==> config.mk <==
export PLATFORM = asap7
export DESIGN_NAME = bram_port_arb
export DESIGN_NICKNAME = d
export VERILOG_FILES = /design/src/rtl/bram_port_arb.sv
export SDC_FILE = /design/constraint.sdc
export NUM_CORES = 1
export LEC_CHECK = 0
export BUFFER_PORTS_ARGS = -buffer_cell BUFx2_ASAP7_75t_R
export CELL_PAD_IN_SITES_DETAIL_PLACEMENT = 0
export CELL_PAD_IN_SITES_GLOBAL_PLACEMENT = 2
export CORE_ASPECT_RATIO = 0.9
export CORE_MARGIN = 2
export CORE_UTILIZATION = 12
export CORNER = TC
export DETAILED_ROUTE_END_ITERATION = 10
export MAX_ROUTING_LAYER = M5
export PLACE_DENSITY_LB_ADDON = 0.25
export SLEW_MARGIN = 30
export SYNTH_ARGS = -nofsm -noshare
export SYNTH_HDL_FRONTEND = slang
export SYNTH_SLANG_ARGS = --single-unit
==> constraint.sdc <==
# times in ps, capacitances in fF
create_clock -name clk -period 300 [get_ports clk]
set_input_delay 15 -clock clk [delete_from_list [all_inputs] [get_ports clk]]
set_output_delay 15 -clock clk [all_outputs]
set_load 2 [all_outputs]
==> src/rtl/bram_port_arb.sv <==
// Two-requester arbiter for BRAM port 0: round-robin with optional burst lock,
// routing the one-cycle-latency read data back to the requester that issued the read.
module bram_port_arb #(
  parameter int AW = 10,
  parameter int DW = 32
) (
  input  logic            clk,
  input  logic            resetn,
  input  logic            m0_req,
  input  logic            m0_lock,
  input  logic [AW-1:0]   m0_addr,
  input  logic [DW/8-1:0] m0_wen,
  input  logic [DW-1:0]   m0_wdata,
  output logic            m0_gnt,
  output logic            m0_rvalid,
  output logic [DW-1:0]   m0_rdata,
  input  logic            m1_req,
  input  logic            m1_lock,
  input  logic [AW-1:0]   m1_addr,
  input  logic [DW/8-1:0] m1_wen,
  input  logic [DW-1:0]   m1_wdata,
  output logic            m1_gnt,
  output logic            m1_rvalid,
  output logic [DW-1:0]   m1_rdata,
  output logic [AW-1:0]   b_addr,
  output logic [DW/8-1:0] b_wen,
  output logic            b_rden,
  output logic [DW-1:0]   b_wdata,
  input  logic [DW-1:0]   b_rdata
);

  typedef enum logic [1:0] {IDLE, OWN0, OWN1} state_t;

  state_t state_q, state_d;
  logic   last_q, last_d;
  logic   m0_rvalid_q, m1_rvalid_q;

  // last_q names the requester granted most recently; the other one wins a tie.
  always_comb begin
    m0_gnt = 1'b0;
    m1_gnt = 1'b0;
    case (state_q)
      OWN0:    m0_gnt = m0_req;
      OWN1:    m1_gnt = m1_req;
      default: begin
        m0_gnt = m0_req && (!m1_req || last_q);
        m1_gnt = m1_req && !m0_gnt;
      end
    endcase
    if (!resetn) begin
      m0_gnt = 1'b0;
      m1_gnt = 1'b0;
    end
  end

  always_comb begin
    b_addr  = '0;
    b_wen   = '0;
    b_wdata = '0;
    b_rden  = 1'b0;
    state_d = state_q;
    last_d  = last_q;
    if (m0_gnt) begin
      b_addr  = m0_addr;
      b_wen   = m0_wen;
      b_wdata = m0_wdata;
      b_rden  = (m0_wen == '0);
      state_d = m0_lock ? OWN0 : IDLE;
      last_d  = 1'b0;
    end else if (m1_gnt) begin
      b_addr  = m1_addr;
      b_wen   = m1_wen;
      b_wdata = m1_wdata;
      b_rden  = (m1_wen == '0);
      state_d = m1_lock ? OWN1 : IDLE;
      last_d  = 1'b1;
    end
  end

  always_ff @(posedge clk) begin
    if (!resetn) begin
      state_q     <= IDLE;
      last_q      <= 1'b1;
      m0_rvalid_q <= 1'b0;
      m1_rvalid_q <= 1'b0;
    end else begin
      state_q     <= state_d;
      last_q      <= last_d;
      m0_rvalid_q <= m0_gnt && (m0_wen == '0);
      m1_rvalid_q <= m1_gnt && (m1_wen == '0);
    end
  end

  // Port 0 of the wrapper is write-first, so read data needs no bypass here.
  assign m0_rvalid = m0_rvalid_q;
  assign m1_rvalid = m1_rvalid_q;
  assign m0_rdata  = b_rdata;
  assign m1_rdata  = b_rdata;

endmodule

==> results.json, run 1 <==
{
  "status": "completed",
  "wire_per_inst_um": 2.33,
  "placed_area_um2": 24.4,
  "cts_tree": "built",
  "first_iter_violations": 28,
  "core_um2": 137,
  "power_uw": 130,
  "yosysWarnings": 1,
  "layout_worst_path_cycle_share_pct": 98.3,
  "slew_viol_final": 0,
  "ant_nets": 0,
  "grt_usage_pct": 4.28,
  "fin_skew_ps": 0.877,
  "syn-cell-area_um2": 16.9,
  "nFillCells": 606,
  "row_count": 41,
  "io_buffers": 148,
  "fin_area_um2": 25.5,
  "wirelength_um": 751,
  "die_h_um": 15.3,
  "hp-class": "primary input to flop",
  "hpwl_um": 671,
  "final_hold_viol_count": 0,
  "path_cells": "BUFx3 -> AOI22x1 -> OA211x2 -> BUFx10 -> AO22x2 -> BUFx2",
  "worst_pin_slew_ps": 50.4,
  "syn_avg_cell_area_um2": 0.109,
  "ys_ff_latch": 5,
  "num_vias": 1742,
  "drive_gt1_share_pct": 90.8,
  "setup_violations": 0,
  "critPathMaxStageDelay_ps": 63,
  "nNetsFinal": 371,
  "final_common_cell": "BUFx2",
  "grt_pass1_vias": 1682,
  "clock-root-buffer": "BUFx4",
  "worst_path_max_delay_cell": "DFFHQNx1",
  "syn-num-nets": 285,
  "powerDensity_nw_per_um2": 5090,
  "finalSetupTns_ps": 0,
  "gp_congestion": 0.575,
  "mostFrequentLayoutCells": "BUFx2 (148), AO22x2 (46), INVx1 (7)",
  "grt.overflow.total": 0,
  "die_x_um": 16.5,
  "antenna_cells": 0,
  "cts.clk_slew.worst_paths_ps": 11,
  "clock_path_buffers": 2,
  "utilization_pct": 18.6,
  "cp.required_ps": 285,
  "htree_levels": 1,
  "drc": 0,
  "via_per_inst": 5.41,
  "synthDistinctLibCells": 21,
  "grt_max_degree": 33,
  "crit_arrival_ps": 280,
  "slew_headroom_pct": 84.3,
  "rsz0062_at_grt": "true",
  "cp-end-kind": "output port",
  "crit_path_max_fanout": 32,
  "grt_pass1_wl_um": 1000,
  "max-cap-violations": 0,
  "total_leakage_power_uw": 0.0241,
  "max_freq_mhz": 3390,
  "seq_area_frac_synth_pct": 8.64,
  "start_util_pct": 12.3,
  "critPathLaunchType": "flop",
  "syn_inst": 155,
  "area_growth_pct": 51.2,
  "die_area_um2": 252,
  "cts_made_buffers": 3,
  "irDropWorstVdd_mv": 1.13,
  "path_class": "flop to output port",
  "fin_crit_ps": 295,
  "clock_latency_ps": 45,
  "io_pins": 245,
  "cts_sinks": 5,
  "dr.pass1.iters": 2
}
-- kinds of logic (layout without fill, tap and decap cells) --
group                  Yosys count  in the layout  share of synthesized area [%]
and+or+nand+nor                 10             10                           6.04
buffers and inverters           85            170                           38.7
DFF                              5              5                           8.64
AOI/OAI and AO/OA               55             55                           46.6
-- where the power goes --
part,switching [uW],total (uW),leakage [uW],internal (uW)
clock network,8.15,29.1,0.000426,21.0
registers,0.829,21.7,0.00110,20.9
logic,32.1,79.0,0.0226,46.9
-- critical path, delay by kind of cell, from the launching register on --
| kind | cells | cell delay (ps) |
|---|---|---|
| AOI/OAI and AO/OA | 3 | 84 |
| DFF | 1 | 63 |
| buffers and inverters | 3 | 80 |
-- timing repair --
| action | in CTS | in global routing |
|---|---|---|
| hold endpoints to repair | 2 | 0 |
| endpoints found under the setup margin | 28 | 43 |
| hold buffers | 1 | 0 |
| gates resized for setup | 0 | 8 |
| cloned | 0 | 0 |
| pin swaps | 0 | 2 |
| setup buffers | 2 | 2 |
-- worst paths after layout --
check	from	endpoint	slack, ps	cells past startpoint
worst max-delay path	state_q[1]$_SDFFE_PN0P_	b_wdata[17]	5	6
worst min-delay path	m1_wen[2]	m1_rvalid$_SDFF_PN0_	10	5
worst max register to register	state_q[1]$_SDFFE_PN0P_	state_q[1]$_SDFFE_PN0P_	71	6
worst min register to register	last_q$_SDFFE_PN1P_	last_q$_SDFFE_PN1P_	92	2
-- Yosys cell counts --
cell      count  area share, %
OA211x2       2            1.4
INVx2         1           0.35
BUFx6f        3            2.6
OA21x2        2            1.2
INVx3         1           0.43
BUFx4f        1           0.69
DFFHQNx1      5            8.6
OR4x1         2            1.2
AOI22x1       2            1.7
BUFx2        64             28
AND2x2        3            1.6
BUFx3         7            3.6
AOI211x1      2            2.1
INVx1         7            1.8
AO21x1        1           0.52
BUFx12f       1            1.6
AO22x2       46             40
NOR2x1        1           0.52
AND2x4        2            1.7
NAND2x1       1           0.52
OR3x1         1           0.52
-- state kept, by name, summed over array words and instances (netlist names) --
name,flops
m1_rvalid,1
last_q,1
state_q,2
m0_rvalid,1
-- metrics by stage --
step	cells	setup WS (ps)	hold WS (ps)
after floorplan	155	74.6	18.1
after global placement	313	45.7	30.1
after detailed placement	313	44.9	30.1
after CTS	320	-0.807	10.4
after global routing	322	-2.88	12.7
final	322	5.24	10.2
-- cell type report --
type / count / area, um^2 / area share, %
well taps: 82 / 2.39 / 9.37
repair buffers: 157 / 12.0 / 46.9
multi-input cells: 65 / 8.89 / 34.8
inverters: 9 / 0.437 / 1.71
clock buffers: 4 / 0.379 / 1.48
flip-flops and latches: 5 / 1.46 / 5.71
-- per-layer routing --
metal	GRT usage, %	routed length [um]	vias to the layer above
M6	-	0	0
M3	5.12	257	168
M2	5.92	239	755
M5	2.57	111	0
M4	2.98	143	158
M1	-	-	661
M7	-	0	-
No activity file was read; power rests on OpenSTA's default activity.
==> run 2: changes to the inputs <==
Settings changed: CORE_ASPECT_RATIO 0.9 to not set.
==> run 2 against run 1 <==
Net effect:
- utilization up 1.3 points
- highest routed layer unchanged
- critical endpoint is now b_wdata[30]
- global-route usage about the same
- critical path depth unchanged
- largest cell class unchanged
- sequential power about the same
- clock skew up 0.081 ps
==> results.json, run 2 (synthesis results as in run 1) <==
{
  "antenna_cells": 0,
  "largest_reg_flops": 2,
  "place_ws_ps": 41.9,
  "placed_area_um2": 24.6,
  "crit_path_max_fanout": 22,
  "status": "completed",
  "worst_pin_slew_ps": 55.0,
  "hpwl_um": 693,
  "final_common_cell": "BUFx2",
  "max-cap-violations": 0,
  "critPathLaunchType": "flop",
  "dr.pass1.iters": 2,
  "cts.clk_slew.worst_paths_ps": 11,
  "drive_gt1_share_pct": 90.8,
  "timing.final.ws_setup_ps": 0.0528,
  "powerDensity_nw_per_um2": 5160,
  "grt_max_degree": 31,
  "cts_sinks": 5,
  "min_to": "m0_rvalid$_SDFF_PN0_",
  "die_h_um": 15.9,
  "wire_per_inst_um": 2.39,
  "row_count": 43,
  "grt_pass1_vias": 1695,
  "cts_made_buffers": 3,
  "fin_skew_ps": 0.958,
  "crit_arrival_ps": 285,
  "via_per_inst": 5.47,
  "r2r-end": "state_q[0]$_SDFFE_PN0P_",
  "slew_viol_final": 0,
  "hold_path_depth": 4,
  "grt_usage_pct": 4.33,
  "path_cells": "INVx2 -> AND2x2 -> OA211x2 -> BUFx3 -> AO22x2 -> BUFx2",
  "hp-class": "primary input to flop",
  "grt_pass1_wl_um": 1010,
  "fin_area_um2": 27.2,
  "max_freq_mhz": 3330,
  "num_vias": 1777,
  "mostFrequentLayoutCells": "BUFx2 (126), AO22x2 (46), BUFx6f (25)",
  "cts_tree": "built",
  "nFillCells": 618,
  "die_x_um": 15.9,
  "r2r_cells": 6,
  "max_flop_register": "state_q",
  "path_buf_inv": 3,
  "area_growth_pct": 60.9,
  "htree_levels": 1,
  "gp_congestion": 0.581,
  "worst_path_max_delay_cell": "DFFHQNx1",
  "layout_worst_path_cycle_share_pct": 100,
  "utilization_pct": 19.9,
  "ant_nets": 0,
  "wirelength_um": 778,
  "io_pins": 245,
  "final_hold_viol_count": 0,
  "irDropWorstVdd_mv": 0.881,
  "first_iter_violations": 5,
  "rsz0062_at_grt": "true",
  "slew_headroom_pct": 82.8,
  "fin_crit_ps": 300,
  "worst-r2r-setup-slack_ps": 61,
  "clock_latency_ps": 45,
  "setup_violations": 0,
  "drc": 0,
  "grt.overflow.total": 0,
  "path_class": "flop to output port",
  "io_buffers": 148,
  "die_area_um2": 252,
  "min-delay-start": "m0_wen[2]",
  "total_leakage_power_uw": 0.0281,
  "whs_ps": 10.4,
  "clock_path_buffers": 2,
  "crit_family": "buffers and inverters",
  "start_util_pct": 12.4,
  "clock-root-buffer": "BUFx4",
  "core_um2": 137,
  "r2r-start": "state_q[0]$_SDFFE_PN0P_",
  "nNetsFinal": 370,
  "cp.required_ps": 285,
  "cp-end-kind": "output port",
  "critPathMaxStageDelay_ps": 70
}
[run 2: cell types whose count changed in the layout (fill, tap and decap cells not counted)]
cell / change
BUFx2: -22
BUFx3: -2
BUFx10: -1
BUFx6f: +24
[run 2: metal layers]
layer  GRT usage [%]  vias to the layer above  wire [um]
M1                 -                      659          -
M2              5.70                      764        242
M3              4.86                      186        251
M4              3.14                      168        146
M5              3.21                        0        138
M6                 -                        0          0
M7                 -                        -          0
[run 2: through the flow]
| stage | power (uW) | instances | setup TNS, ps |
|---|---|---|---|
| floorplan | 83.4 | 155 | 0 |
| global placement | 100 | 318 | 0 |
| detailed placement | 99.8 | 318 | 0 |
| CTS | 131 | 324 | -5.47 |
| global route | 146 | 325 | -274 |
| finish | 140 | 325 | 0 |
[run 2: worst max-delay path by stage]
stage / start / cells past startpoint / slack [ps] / endpoint
finish: state_q[1]$_SDFFE_PN0P_ / 6 / 0.05 / b_wdata[30]
global route: state_q[1]$_SDFFE_PN0P_ / 6 / -10 / b_addr[2]
CTS: state_q[0]$_SDFFE_PN0P_ / 6 / -1 / b_addr[7]
detailed placement: state_q[0]$_SDFFE_PN0P_ / 6 / 42 / b_wdata[19]
global placement: state_q[0]$_SDFFE_PN0P_ / 6 / 39 / b_wdata[12]
floorplan: state_q[0]$_SDFFE_PN0P_ / 7 / 75 / state_q[0]$_SDFFE_PN0P_
[run 2: where the power goes]
group | switching, uW | internal, uW
sequential | 0.866 | 20.9
clock | 8.42 | 21.0
combinational | 33.7 | 55.4
[run 2: final cells by class]
type | instances | area (um^2) | share of cell area (%)
Sequential cell | 5 | 1.46 | 5.37
Tap cell | 86 | 2.51 | 9.23
Multi-Input combinational cell | 65 | 8.89 | 32.7
Clock buffer | 4 | 0.379 | 1.40
Timing Repair Buffer | 156 | 13.5 | 49.7
Inverter | 9 | 0.437 | 1.61
[run 2: worst reg2reg max path: stages (launching register included)]
cell and delay, ps:
DFFHQNx1 66, BUFx3 30, AOI22x1 16, OA211x2 41, BUFx3 33, AND2x4 25
OA21x2 20
[run 2: timing repair]
action | CTS | global route
pin swaps | 0 | 4
resized for setup | 3 | 50
setup endpoints to repair | 28 | 47
hold buffers | 1 | 0
endpoints found under the hold margin | 2 | 0
setup buffers | 1 | 1
==> run 3: changes to the inputs <==
Settings changed: CTS_BUF_LIST set to BUFx8_ASAP7_75t_R, GPL_TIMING_DRIVEN set to 0, RECOVER_POWER set to 50.
==> run 3 against run 2 <==
Net effect:
- clock power up 47%
- global-route usage up 1.5 points
- wire length up 32%
- clock skew down 0.45 ps
- setup slack better by 5.9 ps
- flip-flop and latch count unchanged
==> results.json, run 3 (synthesis results as in run 1) <==
{
  "r2r-start": "state_q[0]$_SDFFE_PN0P_",
  "die_h_um": 15.9,
  "worst_pin_slew_ps": 54.8,
  "power_uw": 183,
  "cts_sinks": 5,
  "p_comb_share_pct": 64.5,
  "r2r_cells": 7,
  "rsz0062_at_grt": "true",
  "crit_start": "state_q[0]$_SDFFE_PN0P_",
  "dr.pass1.iters": 2,
  "grt.overflow.total": 0,
  "dp_cells": 453,
  "slew_headroom_pct": 82.9,
  "nFillCells": 662,
  "max_freq_mhz": 3400,
  "max_flop_register": "state_q",
  "fin_area_um2": 35.7,
  "final_common_cell": "BUFx2",
  "status": "completed",
  "placed_area_um2": 34.8,
  "hp-class": "primary input to flop",
  "p_clk_share_pct": 23.6,
  "ant_nets": 0,
  "fin_cells": 459,
  "p_int_uw": 126,
  "clock-root-buffer": "BUFx8",
  "grt_pass1_vias": 2435,
  "slew_viol_final": 0,
  "crit_arrival_ps": 279,
  "fin_crit_ps": 294,
  "fin_skew_ps": 0.511,
  "antenna_cells": 0,
  "critPathLaunchType": "flop",
  "layout_worst_path_cycle_share_pct": 98.0,
  "die_x_um": 15.9,
  "cp-end-kind": "output port",
  "netSwitchingFraction_pct": 31.5,
  "powerDensity_nw_per_um2": 5140,
  "hpwl_um": 976,
  "row_count": 43,
  "max-cap-violations": 0,
  "cts.clk_slew.worst_paths_ps": 9,
  "cp.required_ps": 285,
  "via_per_inst": 5.10,
  "final_hold_viol_count": 0,
  "io_pins": 245,
  "grt_max_degree": 11,
  "worst-r2r-setup-slack_ps": 67,
  "mostFrequentLayoutCells": "BUFx2 (277), AO22x2 (46), INVx1 (8)",
  "grt_pass1_wl_um": 1370,
  "setup_violations": 0,
  "irDropWorstVdd_mv": 2.18,
  "num_vias": 2340,
  "start_util_pct": 12.4,
  "endpoint": "b_wen[1]",
  "seqPwrFrac_pct": 11.9,
  "crit_path_max_fanout": 10,
  "r2r-end": "state_q[0]$_SDFFE_PN0P_",
  "htree_levels": 1,
  "gp_congestion": 0.594,
  "wl_m2_um": 297,
  "drc": 0,
  "area_growth_pct": 111,
  "timing.final.ws_setup_ps": 5.96,
  "drive_gt1_share_pct": 93.8,
  "wirelength_um": 1030,
  "clock_path_buffers": 2,
  "largest_reg_flops": 2,
  "first_iter_violations": 27,
  "io_buffers": 212,
  "total_leakage_power_uw": 0.0340,
  "nNetsFinal": 504,
  "cts_tree": "built",
  "die_area_um2": 252,
  "path_class": "flop to output port",
  "place_ws_ps": 45.2,
  "grt_usage_pct": 5.84,
  "core_um2": 137,
  "cts_made_buffers": 3,
  "wire_per_inst_um": 2.24,
  "wl_m3_um": 300,
  "wl_m4_um": 237,
  "netSwitchingPower_uw": 57.7,
  "clock_latency_ps": 41
}
-- run 3: cell types whose count changed in the layout (fill, tap and decap cells not counted), sizes merged --
cell and delta:
BUF +133, INV +1
-- run 3: per-layer routing --
metal	vias to the layer above	GRT usage, %	share of wire [%]
M4	119	5.09	23
M5	0	4.08	19
M6	0	-	0
M2	1014	7.31	29
M7	-	-	0
M1	927	-	-
M3	280	6.42	29
-- run 3: through the flow --
stage / hold WS (ps) / TNS, ps / util (%)
after floorplan: 18.1 / 0 / -
after global placement: 43.5 / 0 / 25.5
after detailed placement: 43.4 / 0 / 25.5
after CTS: 16.2 / 0 / 26.0
after global routing: 17.1 / -45.2 / 26.1
final: 15.4 / 0 / 26.1
-- run 3: timing repair --
| item | 4_1_cts | 5_1_grt |
|---|---|---|
| hold buffers | 1 | 0 |
| setup buffers | 0 | 1 |
| gates resized for setup | 0 | 4 |
| hold endpoints to repair | 2 | 0 |
| endpoints found under the setup margin | 0 | 39 |
-- run 3: worst min-delay path by stage --
stage	slack, ps	startpoint	depth (start not counted)	endpoint
after global routing	17	m0_req	3	state_q[1]$_SDFFE_PN0P_
final	15	m1_wen[2]	5	m1_rvalid$_SDFF_PN0_
after global placement	43	resetn	2	state_q[0]$_SDFFE_PN0P_
after floorplan	18	resetn	1	state_q[0]$_SDFFE_PN0P_
after CTS	16	m0_wen[2]	4	m0_rvalid$_SDFF_PN0_
after detailed placement	43	resetn	2	state_q[0]$_SDFFE_PN0P_
-- run 3: area by class of cell --
cell class	instances	area [um^2]	share of cell area, %
repair buffers	214	15.6	43.8
multi-input cells	65	8.89	24.9
plain buffers	76	6.21	17.4
well taps	86	2.51	7.03
flip-flops and latches	5	1.46	4.08
clock buffers	3	0.525	1.47
inverters	9	0.437	1.23
clock inverters	1	0.0437	0.123
-- run 3: critical path: stages (launching register included) --
cell and delay (ps):
DFFHQNx1 70, INVx3 14, AND2x4 20, OA211x2 32
BUFx6f 22, BUFx3 26, AO22x2 28, BUFx2 22
-- run 3: power by group through the flow --
stage,Clock [uW],Sequential [uW],Combinational (uW)
4_1_cts,44.1,21.9,120
3_5_place_dp,0,22.3,120
5_1_grt,45.2,21.9,125
2_1_floorplan,0,22.2,61.2
3_3_place_gp,0,22.3,120
6_report,43.3,21.9,118
